File: config.mk
export PLATFORM = ihp-sg13g2
export DESIGN_NAME = div_iterative
export DESIGN_NICKNAME = d
export VERILOG_FILES = /design/src/rtl/div_iterative.sv
export SDC_FILE = /design/constraint.sdc
export NUM_CORES = 1
export LEC_CHECK = 0
export BUFFER_PORTS_ARGS = -buffer_cell sg13g2_buf_2
export CAP_MARGIN = 5
export CORE_ASPECT_RATIO = 0.8
export CORE_MARGIN = 25
export CORE_UTILIZATION = 29
export DETAILED_ROUTE_END_ITERATION = 8
export SYNTH_ARGS = -nofsm -noshare
export SYNTH_HDL_FRONTEND = slang
export SYNTH_SLANG_ARGS = --single-unit
File: constraint.sdc
create_clock -name clk -period 4.5 [get_ports clk]
set_input_delay 0.45 -clock clk [delete_from_list [all_inputs] [get_ports clk]]
set_output_delay 0.45 -clock clk [all_outputs]
set_load 0.1 [all_outputs]
File: src/rtl/div_iterative.sv
// Sequential radix-2 restoring divider: one quotient bit per clock, start/busy/done handshake.
// Unsigned or two's-complement operands; signed results truncate toward zero.
module div_iterative #(
    parameter int    N_WIDTH = 8,
    parameter int    D_WIDTH = 8,
    parameter string SIGNED  = "FALSE"
) (
    input  logic               arst,
    input  logic               clk,
    input  logic               start,
    input  logic [N_WIDTH-1:0] n,
    input  logic [D_WIDTH-1:0] d,
    output logic               busy,
    output logic               done,
    output logic [N_WIDTH-1:0] q,
    output logic [D_WIDTH-1:0] r,
    output logic               div_by_zero
);

    localparam bit IS_SIGNED = (SIGNED == "TRUE");
    localparam int CNT_W     = $clog2(N_WIDTH + 1);

    localparam logic [1:0] S_IDLE = 2'd0;
    localparam logic [1:0] S_CALC = 2'd1;
    localparam logic [1:0] S_FIN  = 2'd2;

    // Magnitudes use one extra bit so the most-negative operand is representable.
    function automatic logic [N_WIDTH-1:0] mag_n(input logic [N_WIDTH-1:0] v);
        logic signed [N_WIDTH:0] ext;
        ext = {IS_SIGNED & v[N_WIDTH-1], v};
        if (ext[N_WIDTH])
            ext = -ext;
        return ext[N_WIDTH-1:0];
    endfunction

    function automatic logic [D_WIDTH-1:0] mag_d(input logic [D_WIDTH-1:0] v);
        logic signed [D_WIDTH:0] ext;
        ext = {IS_SIGNED & v[D_WIDTH-1], v};
        if (ext[D_WIDTH])
            ext = -ext;
        return ext[D_WIDTH-1:0];
    endfunction

    function automatic logic [N_WIDTH-1:0] sign_n(input logic [N_WIDTH-1:0] v, input logic neg);
        logic signed [N_WIDTH-1:0] s;
        s = v;
        return neg ? -s : s;
    endfunction

    function automatic logic [D_WIDTH-1:0] sign_d(input logic [D_WIDTH-1:0] v, input logic neg);
        logic signed [D_WIDTH-1:0] s;
        s = v;
        return neg ? -s : s;
    endfunction

    logic [1:0]         state;
    logic [CNT_W-1:0]   cnt;
    logic               neg_q;
    logic               neg_r;
    logic               dz;

    logic [D_WIDTH-1:0] rem;
    logic [N_WIDTH-1:0] nq;
    logic [D_WIDTH-1:0] dmag;
    logic [D_WIDTH-1:0] n_lo;

    logic [D_WIDTH:0]   partial;
    logic [D_WIDTH:0]   diff;
    logic               ge;
    logic [D_WIDTH-1:0] rem_next;

    assign busy = (state != S_IDLE);

    // Restoring step: bring in the next dividend bit, subtract the divisor if it fits.
    always_comb begin
        partial  = {rem, nq[N_WIDTH-1]};
        diff     = partial - {1'b0, dmag};
        ge       = (partial >= {1'b0, dmag});
        rem_next = ge ? diff[D_WIDTH-1:0] : partial[D_WIDTH-1:0];
    end

    // Datapath: nq shifts dividend bits out the top and quotient bits in at the bottom.
    always_ff @(posedge clk) begin
        if (state == S_IDLE && start) begin
            rem  <= '0;
            nq   <= mag_n(n);
            dmag <= mag_d(d);
            n_lo <= n[D_WIDTH-1:0];
        end else if (state == S_CALC) begin
            rem <= rem_next;
            nq  <= {nq[N_WIDTH-2:0], ge};
        end
    end

    always_ff @(posedge clk or posedge arst) begin
        if (arst) begin
            state       <= S_IDLE;
            cnt         <= '0;
            neg_q       <= 1'b0;
            neg_r       <= 1'b0;
            dz          <= 1'b0;
            done        <= 1'b0;
            q           <= '0;
            r           <= '0;
            div_by_zero <= 1'b0;
        end else begin
            done <= 1'b0;
            case (state)
                S_IDLE: begin
                    if (start) begin
                        state <= S_CALC;
                        cnt   <= CNT_W'(N_WIDTH);
                        neg_r <= IS_SIGNED & n[N_WIDTH-1];
                        neg_q <= IS_SIGNED & (n[N_WIDTH-1] ^ d[D_WIDTH-1]);
                        dz    <= (d == '0);
                    end
                end
                S_CALC: begin
                    cnt <= cnt - CNT_W'(1);
                    if (cnt == CNT_W'(1))
                        state <= S_FIN;
                end
                S_FIN: begin
                    state       <= S_IDLE;
                    done        <= 1'b1;
                    div_by_zero <= dz;
                    // Divide-by-zero results are forced rather than taken from the datapath.
                    if (dz) begin
                        q <= '1;
                        r <= n_lo;
                    end else begin
                        q <= sign_n(nq, neg_q);
                        r <= sign_d(rem, neg_r);
                    end
                end
                default: state <= S_IDLE;
            endcase
        end
    end

endmodule

# [Yosys cells after proc, flatten, opt, wreduce, memory -nomap -nowiden]
# Cells that the tools add are included.
[totals] regBits=57 input_bits=19 output_inout_bits=19
[op_classes] n_reduce_logical=9 eq_ne=5 n_mux=11 addsub=2 magnitude_cmp=1
[op_table] op="$mux 8" n=5
[op_table] op="$ge 9x8->1" n=1
[op_table] op="$logic_not 8->1" n=1
[op_table] op="$pmux 4 s2" n=1
[op_table] op="$sub 8x8->8" n=1
[op_table] op="$reduce_and 2->1" n=3
[op_table] op="$reduce_bool 2->1" n=3
[op_table] op="$eq 4x1->1 const B" n=1
[op_table] op="$mux 2" n=2
[op_table] op="$mux 4" n=1
[op_table] op="$pmux 2 s2" n=1
[op_table] op="$sub 4x1->4 const B" n=1
[op_table] op="$eq 2x1->1 const B" n=1
[op_table] op="$eq 2x2->1 const B" n=1
[op_table] op="$logic_not 2->1" n=1
[op_table] op="$ne 2x1->1 const B" n=1
[op_table] op="$ne 2x2->1 const B" n=1
[op_table] op="$logic_and 1x1->1" n=1
[op_table] op="$mux 1" n=1

# [Longest topological paths before layout]
# Gate-level depths: netlist of the first run.
[logic_depth] word_depth=3 mapped_depth=10 ltp_nobuf=8

# [Worst setup path after synthesis of the first run]
# No wires, ideal clock.
[synth_path] path_kind="register -> register" startpoint="reg rem[2]" endpoint="reg rem[3]" synth_period_minus_slack_ps=1464 path_buffers=1 t_arrival_ps=1343 path_slack_ps=3036 setup_ps=121 stages_incl_launch_ff=10 path_cell_list="dfrbpq_1 nand2b_1 nand4_1 nor3_1 nor4_1 nor4_1 and2_1 buf_8 mux2_2 nand2b_1"
[synth_between] elab_chain_len=2
[synth_lines] element="from (decl)" line_no="62" source="logic [D_WIDTH-1:0] rem;"
[synth_lines] element="from (signal assigned)" line_no="90" source="rem <= rem_next;"
[synth_lines] element="$sub 8x8->8 or $ge 9x8->1 (tied branches)" line_no="77, 78"
[synth_lines] element="$mux 8 *" line_no="79" source="rem_next = ge ? diff[D_WIDTH-1:0] : partial[D_WIDTH-1:0];"
# Every way passes the cells marked *; elsewhere a longest branch is shown, timed or not.
# A chain may end at the register's enable or synchronous reset.

# [Worst setup path in the final report of the first run]
[layout_path] startpoint="reg nq[7]" endpoint="reg rem[4]"
[layout_between] elab_chain_len=2
[layout_lines] element="from (decl)" line_no="63" source="logic [N_WIDTH-1:0] nq;"
[layout_lines] element="from (signal assigned)" line_no="86" source="nq <= mag_n(n);"
[layout_lines] element="from (signal assigned)" line_no="91" source="nq <= {nq[N_WIDTH-2:0], ge};"
[layout_lines] element="$sub 8x8->8 or $ge 9x8->1 (tied branches)" line_no="77, 78"
[layout_lines] element="$mux 8 *" line_no="79"
# Marks and branches as above.

==> impl_metrics.yaml, run 1 <==
timing:
  finalCriticalPeriod_ns: 1.86
  drv_slew: 0
  fanout_violations: 1
  rsz0062_at_grt: "no"
  totalNegativeSetupSlack_ns: 0
  fmax_mhz: 537
  setup_viol_count_final: 0
  min_period_over_period: 0.413
  hold_viol_final: 0
  finClkSkew_ns: 0.00790
  worst_pin_slew_ns: 0.353
  relSlewSlack: 0.859
routing:
  metal2_length_microns: 5330
  dr_total_vias: 2470
  wl_per_cell_microns: 24.3
  dr_wl_metal3_microns: 4620
  drt-initial-drc-count: 123
  routed_wl_microns: 10200
  dr.pass1.iters: 4
  drc: 0
  via_per_inst: 5.87
  ant_nets: 0
  route.top_layer_used: "Metal4"
  dr_wl_metal4_microns: 277
logic_synthesis:
  syn_area_per_cell_sq_um: 16.4
  yosysSeqAreaShare: 0.528
  synth_cells: 322
  syn_area_sq_mm: 0.00529
  yosysTopAreaCell: "dfrbpq_1"
  synthTopCellsByArea: "dfrbpq_1 (53%), nand2_1 (5.2%), o21ai_1 (4.8%)"
  yosysWarningCount: 1
  synth.ff_latch_count: 57
  synth.distinct_cells: 29
  yosysTopAreaCellShare: 0.528
clock_tree:
  h-tree-depth: 4
  numCtsBuffers: 17
  cts.repair.resized: 0
  cts_num_sinks: 57
  clkLatencyLatePin_ns: 0.29
  postCtsSetupBuffers: 0
  clock-root-buffer: "buf_8"
  ctsHoldBuffers: 0
  clkTransAtPathRegs_ns: 0.03
  cts_tree: "done"
  clockBufferDepth: 2
cells_and_area:
  drive_gt1_frac: 0.140
  final_nets: 435
  multi_input_area_sq_mm: 0.00220
  final_common_cell: "dfrbpq_1"
  n_antenna_cell: 0
  final_cell_mix: "dfrbpq_1 (57), nand2_1 (38), buf_2 (37), inv_1 (32), tiehi (32)"
  seqCellArea_sq_mm: 0.00279
  fillers: 1126
  area_growth_syn_to_layout_pct: 25.7
die:
  num_io_pins: 38
  die_height_microns: 171
  well_tap_count: 0
  die_w_microns: 201
  rows: 31
  core_area_sq_mm: 0.0176
  initial_core_util: 0.301
  die-area_sq_mm: 0.0343
setup_path:
  cp.arrival_ns: 2.03
  r2r_slack_ns: 2.64
  worstSetupPathType: "flip-flop to flip-flop"
  worst-r2r-cell-count: 9
  required_ns: 4.67
  cp-start-kind: "flip-flop"
  critPathMaxFanout: 8
  cp-end-kind: "flip-flop"
placement:
  dp_hpwl_microns: 7940
  gp_congestion: 0.474
  numPortBuffers: 37
power:
  p_per_area_mw_per_mm2: 426
  leakage_nw: 724
  irDropWorstVdd_mv: 4.06
  p_total_mw: 2.84
global_routing:
  grtUsageTotal: 0.0420
  grt_max_degree: 17
  grt_pass1_vias: 2542
  grt-ovfl-total: 0
  antenna_found_initial: 0
  grt_first_pass_wirelength_microns: 15900
status:
  status: "finished, violations left"
  failed_checks: "max-fanout violations"
flow_run:
  timing.max_cap.violations: 0
hold_path:
  holdPathStages: 2
  min-delay-path-class: "flip-flop to flip-flop"
## cells in the mapped netlist, drive strengths merged
library cell and number:
a21oi 25, a221oi 5, a22oi 12, and2 9, and3 1, buf 17
dfrbpq 57, inv 25, mux2 13, nand2 38, nand2b 15, nand3 8
nand3b 7, nand4 2, nor2 18, nor2b 5, nor3 18, nor4 6
o21ai 28, or3 3, or4 1, tiehi 1, xnor2 6, xor2 2
## sequential cells by signal (all words and copies together), names as in the netlist
register and flops:
cnt 4, q 8, state 2, nq 8, done 1, dz 1
dmag 8, n_lo 8, div_by_zero 1, r 8, rem 8
## power breakdown
| part | internal [mW] | switching [mW] | total [mW] |
|---|---|---|---|
| Sequential | 1.01 | 0.103 | 1.11 |
| Combinational | 0.369 | 0.627 | 0.996 |
| Clock | 0.535 | 0.196 | 0.732 |
## path summary, 6_finish.rpt
| kind | end | start |
|---|---|---|
| setup / recovery | rem[4] | nq[7] |
| hold / removal | r[3] | r[3] |
| setup reg to reg | rem[4] | nq[7] |
| hold reg to reg | r[3] | r[3] |
| max in group asynchronous | q[2] | arst |
| min in group asynchronous | cnt[2] | arst |
## through the flow
stage	util	instance area [sq um]	instances	hold WS (ns)	setup WS [ns]
finish	0.378	6650	421	0.280	2.64
global route	0.378	6650	421	0.299	2.51
CTS	0.378	6650	421	0.286	2.69
detailed placement	0.333	5870	397	0.278	2.71
global placement	0.333	5870	397	0.274	2.78
floorplan	-	5520	353	0.272	3.04
## worst max-delay path, cell delays in order (launching register included)
cell      delay, ns
dfrbpq_1       0.22
nand2b_2       0.14
a221oi_1       0.15
nor3_1         0.23
nor4_1         0.11
nor4_1         0.23
and2_1         0.17
buf_1          0.20
mux2_2         0.22
nand2b_1       0.08
## layout make-up
type,instances,share of cell area
Sequential cell,57,0.420
Timing Repair Buffer,61,0.0766
Clock buffer,17,0.113
Tie cell,32,0.0349
Inverter,25,0.0205
Clock inverter,7,0.00573
Multi-Input combinational cell,222,0.330
## cells by family after synthesis
kind of cell / Yosys count / synth area share
AO/OA/AOI/OAI: 70 / 0.129
XOR/XNOR: 8 / 0.0219
buffers and inverters: 42 / 0.0562
flip-flops: 57 / 0.528
multiplexers: 13 / 0.0456
other: 1 / 0.00137
AND/OR/NAND/NOR: 131 / 0.218
## metal layers
layer / track usage / vias up
Metal2: 0.0992 / 1101
Metal4: 0.000651 / 0
Metal5: 0 / -
Metal3: 0.0711 / 51
Metal1: - / 1318
No activity file was read; power rests on OpenSTA's default activity.
==> run 2: changes to the inputs <==
==> constraint.sdc (replaced) <==
create_clock -name clk -period 1.6 [get_ports clk]
set_input_delay 0.16 -clock clk [delete_from_list [all_inputs] [get_ports clk]]
set_output_delay 0.16 -clock clk [all_outputs]
set_load 0.1 [all_outputs]
==> run 2 against run 1 <==
The run still ends with max-fanout violations unresolved; critical path depth unchanged; register-to-register slack worse by 2.6 ns; final cell count up 4.0%; fmax up 19%; largest cell class unchanged; highest routed layer unchanged.
==> impl_metrics.yaml, run 2 (synthesized netlist as in run 1, its figures left out) <==
setup_path:
  required_ns: 1.76
  worstSetupPathType: "flip-flop to flip-flop"
  cp-end-kind: "flip-flop"
  cp.arrival_ns: 1.73
  critical_path.most_common_cell: "nand3b_1"
  crit_path_max_incr_delay_ns: 0.27
  path_cells: "buf_1 > a221oi_1 > a21oi_2 > or4_1 > nand3b_1 > and2_2 > buf_2 > nand3b_1 > nand3_1"
  cp_top_family: "simple AND/OR/NAND/NOR gates"
  critPathSlowestCell: "a221oi_1"
  critPathMaxFanout: 7
  crit_buf_inv: 2
  cp-start-kind: "flip-flop"
timing:
  rsz0062_at_grt: "yes"
  relSlewSlack: 0.895
  worst_pin_slew_ns: 0.264
  finalCriticalPeriod_ns: 1.57
  hold_viol_final: 0
  fmax_mhz: 639
  finClkSkew_ns: 0.0119
  drv_slew: 0
  whs_ns: 0.0415
  fanout_violations: 1
  min_period_over_period: 0.979
  setup_viol_count_final: 0
clock_tree:
  numCtsBuffers: 17
  clockBufferDepth: 2
  ctsHoldBuffers: 0
  clock-root-buffer: "buf_8"
  cts_num_sinks: 57
  clkTransAtPathRegs_ns: 0.03
  h-tree-depth: 4
  clkLatencyLatePin_ns: 0.29
  cts_tree: "done"
global_routing:
  grt_pass1_vias: 2559
  grtUsageTotal: 0.0421
  grt-ovfl-total: 0
  grt_max_degree: 17
  antenna_found_initial: 0
  grt_first_pass_wirelength_microns: 16000
placement:
  gp_congestion: 0.475
  dp_cells: 408
  numPortBuffers: 37
  dp_hpwl_microns: 8170
status:
  status: "finished, violations left"
  failed_checks: "max-fanout violations"
routing:
  dr.pass1.iters: 4
  ant_nets: 0
  via_per_inst: 5.70
  drt-initial-drc-count: 108
  drc: 0
  routed_wl_microns: 10400
  wl_per_cell_microns: 23.8
  dr_total_vias: 2497
power:
  irDropWorstVdd_mv: 11.0
  p_per_area_mw_per_mm2: 1190
  p_total_mw: 8.18
  leakage_nw: 713
hold_path:
  min-delay-path-class: "input port to flip-flop"
die:
  core_area_sq_mm: 0.0176
  well_tap_count: 0
  die_w_microns: 201
  die-area_sq_mm: 0.0343
  num_io_pins: 38
  rows: 31
  initial_core_util: 0.301
  die_height_microns: 171
cells_and_area:
  area_growth_syn_to_layout_pct: 29.4
  final_nets: 452
  final_cell_mix: "dfrbpq_1 (53), buf_2 (41), nand2_1 (38), buf_1 (37), tiehi (32)"
  n_antenna_cell: 0
  final_common_cell: "dfrbpq_1"
  multi_input_area_sq_mm: 0.00225
  fillers: 1111
  final_cells: 438
  drive_gt1_frac: 0.174
  seqCellArea_sq_mm: 0.00280
flow_run:
  timing.max_cap.violations: 0
-- run 2: worst paths after layout --
| path | start | end | slack, ns | depth (start not counted) |
|---|---|---|---|---|
| max | rem[1] | rem[0] | 0.03 | 9 |
| min | d[4] | dmag[4] | 0.04 | 3 |
| max reg2reg | rem[1] | rem[0] | 0.03 | 9 |
| min reg2reg | r[1] | r[1] | 0.28 | 2 |
| max in group asynchronous | arst | r[1] | 0.94 | 4 |
| min in group asynchronous | arst | q[0] | 0.23 | 2 |
-- run 2: layout make-up --
cell class,instances,area share
sequential,57,0.409
multi-input combinational,222,0.329
clock buffer,17,0.109
timing repair buffer,78,0.0935
tie,32,0.0339
inverter,25,0.0201
clock inverter,7,0.00556
-- run 2: worst reg2reg max path: cells and delay by family, from the launching register on --
kind / cells / stage delay [ns]
and+or+nand+nor: 5 / 0.62
DFF: 1 / 0.20
AOI/OAI and AO/OA: 2 / 0.40
buffers and inverters: 2 / 0.23
-- run 2: metrics by stage --
stage,setup TNS [ns],cell area [sq um],utilization,worst slack [ns]
after floorplan,0,5520,-,0.136
after global placement,0,5950,0.338,0.0195
after detailed placement,-0.486,5950,0.338,-0.113
after CTS,0,6760,0.384,0.00496
after global routing,-0.180,6850,0.389,-0.0642
final,0,6850,0.389,0.0342
-- run 2: power by group --
| part | internal [mW] | switching (mW) |
|---|---|---|
| combinational | 1.16 | 1.87 |
| clock | 1.50 | 0.545 |
| sequential | 2.84 | 0.270 |
-- run 2: repair_timing --
action                     4_1_cts  5_1_grt
setup endpoints to repair        8        8
pin swaps                        1        9
setup buffers                    1        5
gates resized for setup          2       12
-- run 2: per-layer routing --
metal | up-vias | wire (microns) | global-route usage
Metal1 | 1357 | - | -
Metal4 | 0 | 227 | 0
Metal5 | - | 0 | 0
Metal2 | 1099 | 5490 | 0.0981
Metal3 | 41 | 4710 | 0.0728
==> run 3: changes to the inputs <==
--- a/config.mk
+++ b/config.mk
@@ -5,12 +5,13 @@
 export SDC_FILE = /design/constraint.sdc
 export NUM_CORES = 1
 export LEC_CHECK = 0
-export BUFFER_PORTS_ARGS = -buffer_cell sg13g2_buf_2
+export BUFFER_PORTS_ARGS = -buffer_cell sg13g2_buf_1
 export CAP_MARGIN = 5
 export CORE_ASPECT_RATIO = 0.8
 export CORE_MARGIN = 25
 export CORE_UTILIZATION = 29
 export DETAILED_ROUTE_END_ITERATION = 8
+export REMOVE_ABC_BUFFERS = 1
 export SYNTH_ARGS = -nofsm -noshare
 export SYNTH_HDL_FRONTEND = slang
 export SYNTH_SLANG_ARGS = --single-unit
==> run 3 against run 2 <==
The run still ends with max-fanout violations unresolved; clock power hardly changed; first-iteration DRC count is 11% higher; sequential power hardly changed; wire length is 3.1% higher; via count is 1.4% higher; non-clock buffer count is 6 higher; worst setup slack worse by 0.0036 ns; register-to-register slack hardly changed; critical path depth is 1 lower; fmax is 0.23% lower; clock-buffer cell count stayed put; total power hardly changed; largest cell class unchanged.
==> impl_metrics.yaml, run 3 (synthesized netlist as in run 1, its figures left out) <==
timing:
  finClkSkew_ns: 0.0126
  finalCriticalPeriod_ns: 1.57
  fanout_violations: 1
  setup_ws_ns: 0.0306
  min_period_over_period: 0.981
  setup_viol_count_final: 0
  hold_viol_final: 0
  whs_ns: 0.0365
  fmax_mhz: 637
  rsz0062_at_grt: "yes"
  drv_slew: 0
  totalNegativeSetupSlack_ns: 0
  worst_pin_slew_ns: 0.439
  relSlewSlack: 0.825
clock_tree:
  clkLatencyLatePin_ns: 0.30
  h-tree-depth: 4
  clock-root-buffer: "buf_8"
  numCtsBuffers: 17
  ctsHoldBuffers: 0
  cts_tree: "done"
  clkTransAtPathRegs_ns: 0.03
  cts_num_sinks: 57
  clockBufferDepth: 2
cells_and_area:
  multi_input_area_sq_mm: 0.00225
  final_nets: 458
  final_cell_mix: "buf_1 (78), dfrbpq_1 (54), nand2_1 (38), tiehi (32), inv_1 (31)"
  seqCellArea_sq_mm: 0.00280
  post-route-cell-area_sq_mm: 0.00683
  post-route-util: 0.388
  drive_gt1_frac: 0.0878
  n_antenna_cell: 0
  area_growth_syn_to_layout_pct: 29.1
  fillers: 1125
  final_common_cell: "buf_1"
  final_cells: 444
die:
  die-area_sq_mm: 0.0343
  die_w_microns: 201
  rows: 31
  well_tap_count: 0
  num_io_pins: 38
  core_area_sq_mm: 0.0176
  initial_core_util: 0.301
  die_height_microns: 171
setup_path:
  worstSetupPathType: "flip-flop to flip-flop"
  cp.arrival_ns: 1.74
  critPathMaxFanout: 5
  cp-end-kind: "flip-flop"
  cp-start-kind: "flip-flop"
  required_ns: 1.77
routing:
  dr_total_vias: 2533
  routed_wl_microns: 10800
  dr.pass1.iters: 4
  drc: 0
  dr_wl_metal3_microns: 5100
  metal2_length_microns: 5430
  ant_nets: 0
  via_per_inst: 5.70
  drt-initial-drc-count: 120
  dr_wl_metal4_microns: 216
  wl_per_cell_microns: 24.2
status:
  status: "finished, violations left"
  failed_checks: "max-fanout violations"
power:
  p_total_mw: 8.18
  leakage_nw: 709
  p_per_area_mw_per_mm2: 1200
  irDropWorstVdd_mv: 7.79
placement:
  dp_hpwl_microns: 8420
  place_area_sq_mm: 0.00592
  dpl_worst_slack_ns: -0.0828
  gp_congestion: 0.485
  dp_cells: 413
  numPortBuffers: 37
global_routing:
  grt_max_degree: 17
  grtUsageTotal: 0.0436
  grt_pass1_vias: 2658
  grt-ovfl-total: 0
  grt_first_pass_wirelength_microns: 16700
  antenna_found_initial: 0
hold_path:
  min-delay-path-class: "input port to flip-flop"
flow_run:
  timing.max_cap.violations: 0
run 3: worst paths after layout:
path / start / to / slack [ns] / cells past startpoint
min: d[1] / dmag[1] / 0.04 / 3
max reg2reg: rem[4] / rem[4] / 0.03 / 8
min reg2reg: r[6] / r[6] / 0.28 / 2
max in group asynchronous: arst / r[0] / 1.05 / 3
max: rem[4] / rem[4] / 0.03 / 8
min in group asynchronous: arst / q[3] / 0.21 / 2
run 3: cell type report:
type / instances / area share
Sequential cell: 57 / 0.409
Multi-Input combinational cell: 222 / 0.329
Tie cell: 32 / 0.0340
Clock inverter: 7 / 0.00558
Inverter: 25 / 0.0207
Clock buffer: 17 / 0.110
Timing Repair Buffer: 84 / 0.0916
run 3: routing by layer:
layer / global-route usage / up-vias / share of wire
Metal5: 0 / - / 0.00056
Metal4: 0.000130 / 2 / 0.020
Metal3: 0.0777 / 53 / 0.47
Metal2: 0.0988 / 1111 / 0.51
Metal1: - / 1367 / -
run 3: critical path: stages, from the launching register on:
cell	delay (ns)
dfrbpq_1	0.21
inv_1	0.11
a221oi_1	0.23
or3_1	0.20
nor4_2	0.07
nor4_2	0.17
and2_2	0.19
mux2_2	0.19
nand2b_1	0.08
run 3: power by group:
part	internal (mW)	switching (mW)	total, mW
clock	1.51	0.548	2.05
combinational	1.14	1.89	3.02
sequential	2.83	0.273	3.11
run 3: what timing repair did:
item	CTS	global route
setup buffers	1	6
setup endpoints to repair	7	8
pin swaps	3	10
resized for setup	3	12
